$ cat config.mk
export PLATFORM = ihp-sg13g2
export DESIGN_NAME = sdp_ram_be
export DESIGN_NICKNAME = d
export VERILOG_FILES = /design/src/rtl/sdp_ram_pkg.sv /design/src/rtl/sdp_ram_array.sv /design/src/rtl/sdp_ram_be.sv
export SDC_FILE = /design/constraint.sdc
export NUM_CORES = 2
export LEC_CHECK = 0
export ABC_AREA = 1
export ABC_CLOCK_PERIOD_IN_PS = 1200
export BUFFER_PORTS_ARGS = -buffer_cell sg13g2_buf_2
export CAP_MARGIN = 20
export CORE_MARGIN = 20
export CORE_UTILIZATION = 57
export DETAILED_ROUTE_END_ITERATION = 10
export PLACE_DENSITY_LB_ADDON = 0.08
export SLEW_MARGIN = 25
export SYNTH_ARGS = -nofsm -noshare
export SYNTH_HDL_FRONTEND = slang
export SYNTH_SLANG_ARGS = --single-unit
$ cat constraint.sdc
create_clock -name clk -period 1.2 [get_ports clk]
set_input_delay 0 -clock clk [delete_from_list [all_inputs] [get_ports clk]]
set_output_delay 0 -clock clk [all_outputs]
set_load 0.1 [all_outputs]
$ cat src/rtl/sdp_ram_pkg.sv
// Shared types and helpers for the byte-enabled simple dual-port RAM.
package sdp_ram_pkg;

  typedef enum logic [0:0] {
    ST_IDLE  = 1'b0,
    ST_CLEAR = 1'b1
  } state_e;

  // Read-during-write collision behaviour
  localparam int unsigned RDW_OLD = 0;
  localparam int unsigned RDW_NEW = 1;

  function automatic int unsigned num_bytes(input int unsigned data_width,
                                            input int unsigned byte_width);
    return data_width / byte_width;
  endfunction

endpackage

$ cat src/rtl/sdp_ram_array.sv
// Bare storage: byte-enabled write port, registered read data, no reset.
module sdp_ram_array #(
  parameter int unsigned DATA_WIDTH = 32,
  parameter int unsigned BYTE_WIDTH = 8,
  parameter int unsigned ADDR_WIDTH = 6,
  localparam int unsigned NUM_BYTES = DATA_WIDTH / BYTE_WIDTH
) (
  input  logic                  clk,
  input  logic                  we_i,
  input  logic [ADDR_WIDTH-1:0] waddr_i,
  input  logic [NUM_BYTES-1:0]  wbe_i,
  input  logic [DATA_WIDTH-1:0] wdata_i,
  input  logic                  re_i,
  input  logic [ADDR_WIDTH-1:0] raddr_i,
  output logic [DATA_WIDTH-1:0] rdata_o
);

  localparam int unsigned DEPTH = 2 ** ADDR_WIDTH;

  // One narrow array per lane keeps each lane's write enable independent
  for (genvar b = 0; b < NUM_BYTES; b++) begin : g_lane
    logic [BYTE_WIDTH-1:0] lane_q [DEPTH];
    logic [BYTE_WIDTH-1:0] rdata_q;

    // Lane write and read; a same-address read returns the pre-write value
    always_ff @(posedge clk) begin
      if (we_i && wbe_i[b]) begin
        lane_q[waddr_i] <= wdata_i[b*BYTE_WIDTH +: BYTE_WIDTH];
      end
      if (re_i) begin
        rdata_q <= lane_q[raddr_i];
      end
    end

    assign rdata_o[b*BYTE_WIDTH +: BYTE_WIDTH] = rdata_q;
  end

endmodule

$ cat src/rtl/sdp_ram_be.sv
// Simple dual-port RAM with byte enables, selectable read latency,
// read-during-write control, read-valid strobe and a clear sequencer.
module sdp_ram_be
  import sdp_ram_pkg::*;
#(
  parameter int unsigned DATA_WIDTH     = 32,
  parameter int unsigned BYTE_WIDTH     = 8,
  parameter int unsigned ADDR_WIDTH     = 6,
  parameter int unsigned READ_LATENCY   = 2,
  parameter int unsigned RDW_MODE       = 0,
  parameter int unsigned CLEAR_ON_RESET = 1,
  localparam int unsigned NUM_BYTES     = num_bytes(DATA_WIDTH, BYTE_WIDTH)
) (
  input  logic                  clk,
  input  logic                  rst_n,
  input  logic                  clr_i,
  output logic                  busy_o,
  input  logic                  wr_en_i,
  input  logic [ADDR_WIDTH-1:0] wr_addr_i,
  input  logic [NUM_BYTES-1:0]  wr_be_i,
  input  logic [DATA_WIDTH-1:0] wr_data_i,
  input  logic                  rd_en_i,
  input  logic [ADDR_WIDTH-1:0] rd_addr_i,
  output logic [DATA_WIDTH-1:0] rd_data_o,
  output logic                  rd_valid_o
);

  if ((DATA_WIDTH % BYTE_WIDTH) != 0) begin : g_bad_width
    $error("sdp_ram_be: DATA_WIDTH must be a multiple of BYTE_WIDTH");
  end
  if ((READ_LATENCY != 1) && (READ_LATENCY != 2)) begin : g_bad_latency
    $error("sdp_ram_be: READ_LATENCY must be 1 or 2");
  end

  localparam state_e RST_STATE = (CLEAR_ON_RESET != 0) ? ST_CLEAR : ST_IDLE;

  state_e                state_q, state_d;
  logic [ADDR_WIDTH-1:0] cnt_q, cnt_d;
  logic                  busy;

  assign busy   = (state_q == ST_CLEAR);
  assign busy_o = busy;

  // Clear sequencer: sweep every address once, clr only honoured when idle
  always_comb begin
    state_d = state_q;
    cnt_d   = cnt_q;
    unique case (state_q)
      ST_IDLE: begin
        if (clr_i) begin
          state_d = ST_CLEAR;
          cnt_d   = '0;
        end
      end
      ST_CLEAR: begin
        cnt_d = cnt_q + 1'b1;
        if (&cnt_q) begin
          state_d = ST_IDLE;
        end
      end
      default: state_d = ST_IDLE;
    endcase
  end

  // FSM state and sweep counter
  always_ff @(posedge clk or negedge rst_n) begin
    if (!rst_n) begin
      state_q <= RST_STATE;
      cnt_q   <= '0;
    end else begin
      state_q <= state_d;
      cnt_q   <= cnt_d;
    end
  end

  logic                  arr_we;
  logic [ADDR_WIDTH-1:0] arr_waddr;
  logic [NUM_BYTES-1:0]  arr_wbe;
  logic [DATA_WIDTH-1:0] arr_wdata;
  logic                  arr_re;
  logic [ADDR_WIDTH-1:0] arr_raddr;
  logic [DATA_WIDTH-1:0] arr_rdata;
  logic                  rd_acc;
  logic                  rd_valid;

  // Write mux: the sweep owns the write port while busy
  always_comb begin
    if (busy) begin
      arr_we    = 1'b1;
      arr_waddr = cnt_q;
      arr_wbe   = '1;
      arr_wdata = '0;
    end else begin
      arr_we    = wr_en_i;
      arr_waddr = wr_addr_i;
      arr_wbe   = wr_be_i;
      arr_wdata = wr_data_i;
    end
  end

  assign rd_acc = rd_en_i & ~busy;

  if (READ_LATENCY == 1) begin : g_lat1
    logic valid_q;

    // Array is read in the request cycle
    always_ff @(posedge clk or negedge rst_n) begin
      if (!rst_n) valid_q <= 1'b0;
      else        valid_q <= rd_acc;
    end

    assign arr_re    = rd_acc;
    assign arr_raddr = rd_addr_i;
    assign rd_valid  = valid_q;
  end else begin : g_lat2
    logic                  req_q;
    logic                  valid_q;
    logic [ADDR_WIDTH-1:0] raddr_q;

    // Register the request; the array is read one cycle later. Accepted
    // requests run to completion even if a sweep starts behind them.
    always_ff @(posedge clk or negedge rst_n) begin
      if (!rst_n) begin
        req_q   <= 1'b0;
        valid_q <= 1'b0;
        raddr_q <= '0;
      end else begin
        req_q   <= rd_acc;
        valid_q <= req_q;
        if (rd_acc) raddr_q <= rd_addr_i;
      end
    end

    assign arr_re    = req_q;
    assign arr_raddr = raddr_q;
    assign rd_valid  = valid_q;
  end

  sdp_ram_array #(
    .DATA_WIDTH(DATA_WIDTH),
    .BYTE_WIDTH(BYTE_WIDTH),
    .ADDR_WIDTH(ADDR_WIDTH)
  ) u_array (
    .clk    (clk),
    .we_i   (arr_we),
    .waddr_i(arr_waddr),
    .wbe_i  (arr_wbe),
    .wdata_i(arr_wdata),
    .re_i   (arr_re),
    .raddr_i(arr_raddr),
    .rdata_o(arr_rdata)
  );

  logic [DATA_WIDTH-1:0] rd_merged;

  if (RDW_MODE == RDW_NEW) begin : g_rdw_new
    logic [NUM_BYTES-1:0]  fwd_be_d;
    logic [NUM_BYTES-1:0]  fwd_be_q;
    logic [DATA_WIDTH-1:0] fwd_data_q;

    assign fwd_be_d = (arr_re && arr_we && (arr_waddr == arr_raddr)) ? arr_wbe : '0;

    // Capture lanes written during the array-read cycle for forwarding
    always_ff @(posedge clk or negedge rst_n) begin
      if (!rst_n) begin
        fwd_be_q   <= '0;
        fwd_data_q <= '0;
      end else begin
        fwd_be_q <= fwd_be_d;
        if (|fwd_be_d) fwd_data_q <= arr_wdata;
      end
    end

    // Forwarded lanes override the stale array data lane by lane
    always_comb begin
      rd_merged = arr_rdata;
      for (int b = 0; b < int'(NUM_BYTES); b++) begin
        if (fwd_be_q[b]) begin
          rd_merged[b*BYTE_WIDTH +: BYTE_WIDTH] = fwd_data_q[b*BYTE_WIDTH +: BYTE_WIDTH];
        end
      end
    end
  end else begin : g_rdw_old
    assign rd_merged = arr_rdata;
  end

  logic [DATA_WIDTH-1:0] rd_hold_q;

  // Holds the last returned word so rd_data is stable and resets to zero
  always_ff @(posedge clk or negedge rst_n) begin
    if (!rst_n)        rd_hold_q <= '0;
    else if (rd_valid) rd_hold_q <= rd_merged;
  end

  assign rd_data_o  = rd_valid ? rd_merged : rd_hold_q;
  assign rd_valid_o = rd_valid;

endmodule

* Word-level counts from Yosys, hierarchy flattened
Memories as Yosys holds them, arrays and structs flattened. A register that Yosys moved wholly into a read port is not among the register bits. Index checks and enable logic that the tools add are counted.
Cells by class: bitwise gates (word level) 2, add/sub/neg operators 1, reductions and logical operators 5, multiplexer cells 18, equal/unequal tests 1
Operator list (number):
- 32-bit 2-to-1 mux | 2
- 6-bit 2-to-1 mux | 2
- 6-bit case mux with 2 select lines | 1
- 1-bit 2-to-1 mux | 11
- 6-bit by 1-bit adder with 6-bit output, second input constant | 1
- 6-bit AND reduction | 1
- 1-bit logical AND | 4
- 4-bit 2-to-1 mux | 1
- 2-bit != test, second input constant | 1
- 1-bit case mux with 2 select lines | 1
- 1-bit AND | 1
- 1-bit inverter | 1
Word-level totals: memory bits (writable) 2048, memories 4, flip-flop bits (word level) 47, output and inout bits 34, bits of input ports 53, logic and storage cells 37
Memory list:
- u_array.g_lane[0].lane_q | words 64, width 8, rd ports 1, clocked after Yosys merged registers in 1, write ports 1, line sdp_ram_array.sv:22 | logic [BYTE_WIDTH-1:0] lane_q [DEPTH];
- u_array.g_lane[1].lane_q | words 64, width 8, rd ports 1, clocked after Yosys merged registers in 1, write ports 1, line sdp_ram_array.sv:22
- u_array.g_lane[2].lane_q | words 64, width 8, rd ports 1, clocked after Yosys merged registers in 1, write ports 1, line sdp_ram_array.sv:22
- u_array.g_lane[3].lane_q | words 64, width 8, rd ports 1, clocked after Yosys merged registers in 1, write ports 1, line sdp_ram_array.sv:22

* Longest topological paths before layout
depth after elaboration 4, mapped depth 15, gate-level depth less buffers 12

* By module
A second synthesis with hierarchy kept.
Second synthesis, totals: cell total of the unflattened synthesis 12327, area total of the unflattened synthesis 205718.5 µm²
By module, submodules not included:
- sdp_ram_array | times used 1, cells an instance 12118, sequential area each 101896.7 µm², area an instance 201665.1 µm²
- sdp_ram_be | times used 1, cells an instance 209, sequential area each 2302.5 µm², area an instance 4053.4 µm²

* Least setup slack after synthesis
OpenSTA, ideal clock, no wires.
kind flip-flop to flip-flop, from reg g_lat2.valid_q (netlist: rd_valid_o), to reg rd_hold_q[10], slack -0.329 ns, required time 0.954 ns, stages on the path, launching flop included 4, arrival 1.283 ns, path buffers 2, library setup time 0.246 ns, clock period less this slack 1.529 ns, path through dfrbpq_1 -> buf_1 -> buf_1 -> mux2_1
Between the ends: cells in the longest elaborated chain, start to end 1
Ends and longest elaborated chain:
- start: declaration | line sdp_ram_be.sv:117 | logic valid_q;
- start signal: assignment | line sdp_ram_be.sv:129 | valid_q <= req_q;
- 32-bit 2-to-1 mux
- via rd_data_o[10] | line sdp_ram_be.sv:24 | output logic [DATA_WIDTH-1:0] rd_data_o,
- end signal: assignment | line sdp_ram_be.sv:192 | else if (rd_valid) rd_hold_q <= rd_merged;
- end: declaration | line sdp_ram_be.sv:187 | logic [DATA_WIDTH-1:0] rd_hold_q;
The timed path passes the listed nets, and every way through them passes these cells. A chain may end at the register's enable or synchronous reset.

* Worst setup path in the final report
from reg state_q (netlist: busy_o), to mem u_array.g_lane[2].lane_q[36][0]
Between the ends: cells in the longest elaborated chain, start to end 4, elaborated cells between the ends (all ways) 7, classes of those cells mux (6); reduce/logical (1)
Ends and longest elaborated chain:
- start: declaration | line sdp_ram_be.sv:37 | state_e state_q, state_d;
- start signal: assignment | line sdp_ram_be.sv:71 | state_q <= state_d;
- 1-bit 2-to-1 mux / 4-bit 2-to-1 mux (equally long branches) | line sdp_ram_be.sv:88 | if (busy) begin
- 1-bit logical AND | line sdp_ram_array.sv:27 | if (we_i && wbe_i[b]) begin
- 1-bit 2-to-1 mux | line sdp_ram_array.sv:27
- 1-bit 2-to-1 mux (implied by the code) | line sdp_ram_array.sv:28 | lane_q[waddr_i] <= wdata_i[b*BYTE_WIDTH +: BYTE_WIDTH];
- end: declaration | line sdp_ram_array.sv:22
Several ways; a longest one is shown, not always the timed one.

==> results_dict.tcl <==
set metrics [dict create \
    status "complete, but fails checks" \
    violations "max-fanout violations, negative setup slack" \
    start_kind "flip-flop" \
    finalHoldViolCount 0 \
    n_tap_cell 0 \
    path_common_cell "buf_8" \
    tightestPinTransition_ns 0.651 \
    cts_root_buffer "buf_16" \
    min-delay-start "wr_be_i[2]" \
    drt_pre_antenna_iters 5 \
    drv_fanout 1 \
    netlist.area_leader.share_pct 50.2 \
    critical_path.startpoint "busy_o" \
    post-dp-hpwl_mm 379 \
    slowest_delay_ns 0.31 \
    crit_required_ns 1.53 \
    setup_viol 2118 \
    numPortBuffers 86 \
    cts.sinks 2127 \
    wire_per_inst_um 29.9 \
    leakage_nw 8490 \
    r2r-start "busy_o" \
    synth_cells 12340 \
    fmax_mhz 534 \
    fin_nets 16291 \
    cts_tree "built" \
    grt_remaining_overflow 0 \
    cts_buffer_depth 4 \
    grt_usage_pct 14.6 \
    hold-worst-slack_ns 0.133 \
    fin_skew_ns 0.0269 \
    relSlewSlack_pct 74.0 \
    wl_metal4_mm 26.0 \
    start_util_pct 57.6 \
    irDropWorstVdd_v 0.0415 \
    synth_top_cell_by_area "dfrbpq_1" \
    cap_violations 0 \
    grt_start_max_net_pins 17 \
    io_pins 87 \
    core_area_um2 360000 \
    vias_per_cell 5.87 \
    rows 158 \
    postRouteWirelength_mm 486 \
    synth_ff_type "dfrbpq_1" \
    grt_setup_unrepaired "true" \
    grt_pass1_wl_mm 711 \
    min_period_ns 1.87 \
    fin_util_pct 71.0 \
    die_width_um 643 \
    slowest_stage "o21ai_1" \
    htreeDepth 6 \
    criticalPathCategory "reg -> reg" \
    place_area_um2 231000 \
    syn_area_per_cell_um2 16.8 \
    area_growth_pct 23.3 \
    vias 95568 \
    die_h_um 643 \
    ys_seq_area_share_pct 50.2 \
    syn-cell-area_um2 207000 \
    cts_buffers 347 \
    synth-seq-cells 2127 \
    finalWeightedCongestion 0.508 \
    antenna_found_initial 7 \
    clkTransAtPathRegs_ns 0.02 \
    synthTopCellsByCount "3228 x nand2_1, 2464 x o21ai_1, 2127 x dfrbpq_1" \
    wirelength_metal2_mm 240 \
    routed-wl-metal3_mm 219 \
    slew_viol_final 0 \
    holdCritPathClass "in -> reg" \
    first_global_vias 94038 \
    yosys-top-cells-area "dfrbpq_1 50%, nand2_1 11%, o21ai_1 11%" \
    period_share_pct 156 \
    clock_latency_ns 0.47 \
    yosys_warnings 1 \
    power.density_nw_per_um2 1050 \
    drtAntennaViolNets 0 \
    drive_above_1_share_pct 18.7 \
    finalInstanceArea_um2 256000 \
    drt_iter0_markers 5748 \
    crit_path_cell_trace "buf_8 > inv_16 > o21ai_1 > buf_8 > inv_8 > nor2_2 > buf_1 > and2_2 > buf_8 > nand2_2 > buf_8 > o21ai_1" \
    die-area_um2 414000 \
    cp_max_fo 7 \
    arrival_ns 2.20 \
    final.setup.worst_slack_ns -0.673 \
    yosysMostFrequentCell "nand2_1" \
    drcViolationCount 0 \
    dp_slack_ns -0.775 \
    setup_tns_ns -1158.59 \
    synth_cell_types 28 \
    worst_setup_path_end_kind "flip-flop" \
]
==> flip-flops by register name, summed over array words and instances, names as in the netlist <==
signal,cells
u_array.g_lane.lane_q,2048
rd_hold_q,32
u_array.g_lane.rdata_q,32
arr_raddr,6
cnt_q,6
arr_re,1
busy_o,1
rd_valid_o,1
==> worst max-delay path: cells and delay by family, from the launching register on <==
kind                   cells  cell delay, ns
buffers and inverters      7            0.71
AND/OR/NAND/NOR            3            0.41
AO/OA/AOI/OAI              2            0.40
flip-flops                 1            0.22
==> logic make-up after synthesis <==
group	Yosys count	synth area share (%)
AND/OR/NAND/NOR	5402	21.1
multiplexers	32	0.280
other	1	0.00350
flip-flops	2127	50.2
buffers and inverters	1849	15.5
AO/OA/AOI/OAI	2929	12.8
==> path summary, 6_finish.rpt <==
| check | depth (start not counted) | slack, ns | to |
|---|---|---|---|
| worst max-delay path | 12 | -0.67 | u_array.g_lane[2].lane_q[36][0] |
| worst min-delay path | 6 | 0.13 | u_array.g_lane[2].lane_q[22][5] |
| worst max register to register | 12 | -0.67 | u_array.g_lane[2].lane_q[36][0] |
| worst min register to register | 2 | 0.28 | u_array.g_lane[1].lane_q[56][6] |
| max in group asynchronous | 3 | 0.47 | arr_raddr[2] |
| min in group asynchronous | 2 | 0.30 | rd_hold_q[3] |
==> final cells by class <==
type	count	area (µm²)
Antenna cell	4	21.8
Clock buffer	377	17100
Clock inverter	1	5.44
Fill cell	16366	104000
Inverter	517	2900
Multi-Input combinational cell	8363	72000
Sequential cell	2127	104000
Tie cell	2080	15100
Timing Repair Buffer	2802	44500
==> report_power, final <==
| part | total, mW | switching (mW) | internal [mW] |
|---|---|---|---|
| Combinational | 82.6 | 46.0 | 36.5 |
| Sequential | 117 | 4.61 | 112 |
| Clock | 68.5 | 22.8 | 45.7 |
==> timing repair <==
item,in CTS,in global routing
pin swaps,193,136
endpoints found under the setup margin,2121,2124
hold endpoints to repair,1744,1
hold buffers,47,1
gates resized for setup,319,284
setup buffers,85,82
==> layout by cell type (no fill, tap or decap) <==
cell,instances
mux2_1,2
buf_1,804
buf_8,809
nand2b_1,187
inv_16,1
and2_2,64
dlygate4sd3_1,48
inv_2,6
dfrbpq_2,5
nand2_2,567
inv_8,2
tiehi,2080
nand2b_2,1
inv_4,4
nor3_2,1
mux2_2,30
nor3_1,13
antennanp,4
a21o_1,6
and2_1,1
a21oi_1,446
nand2_1,3011
inv_1,505
buf_2,523
o21ai_1,2464
dfrbpq_1,2122
nand3b_1,12
nor2_1,69
buf_4,453
nor2_2,20
nor2b_1,4
a21oi_2,13
nand3_1,1452
buf_16,542
==> per-layer routing <==
layer,track usage (%),vias up,share of wire [%]
Metal3,24.2,3020,45
Metal1,-,48000,-
Metal2,34.1,44508,50
Metal5,0,-,0.055
Metal4,0.856,40,5.3
==> metrics by stage <==
stage                     total power [mW]  instances
after CTS                              265      16190
after detailed placement               193      15695
after global placement                 192      15688
final                                  268      16271
after floorplan                        165      14419
after global routing                   277      16268
Note: power is estimated with default switching activity, not from simulation.
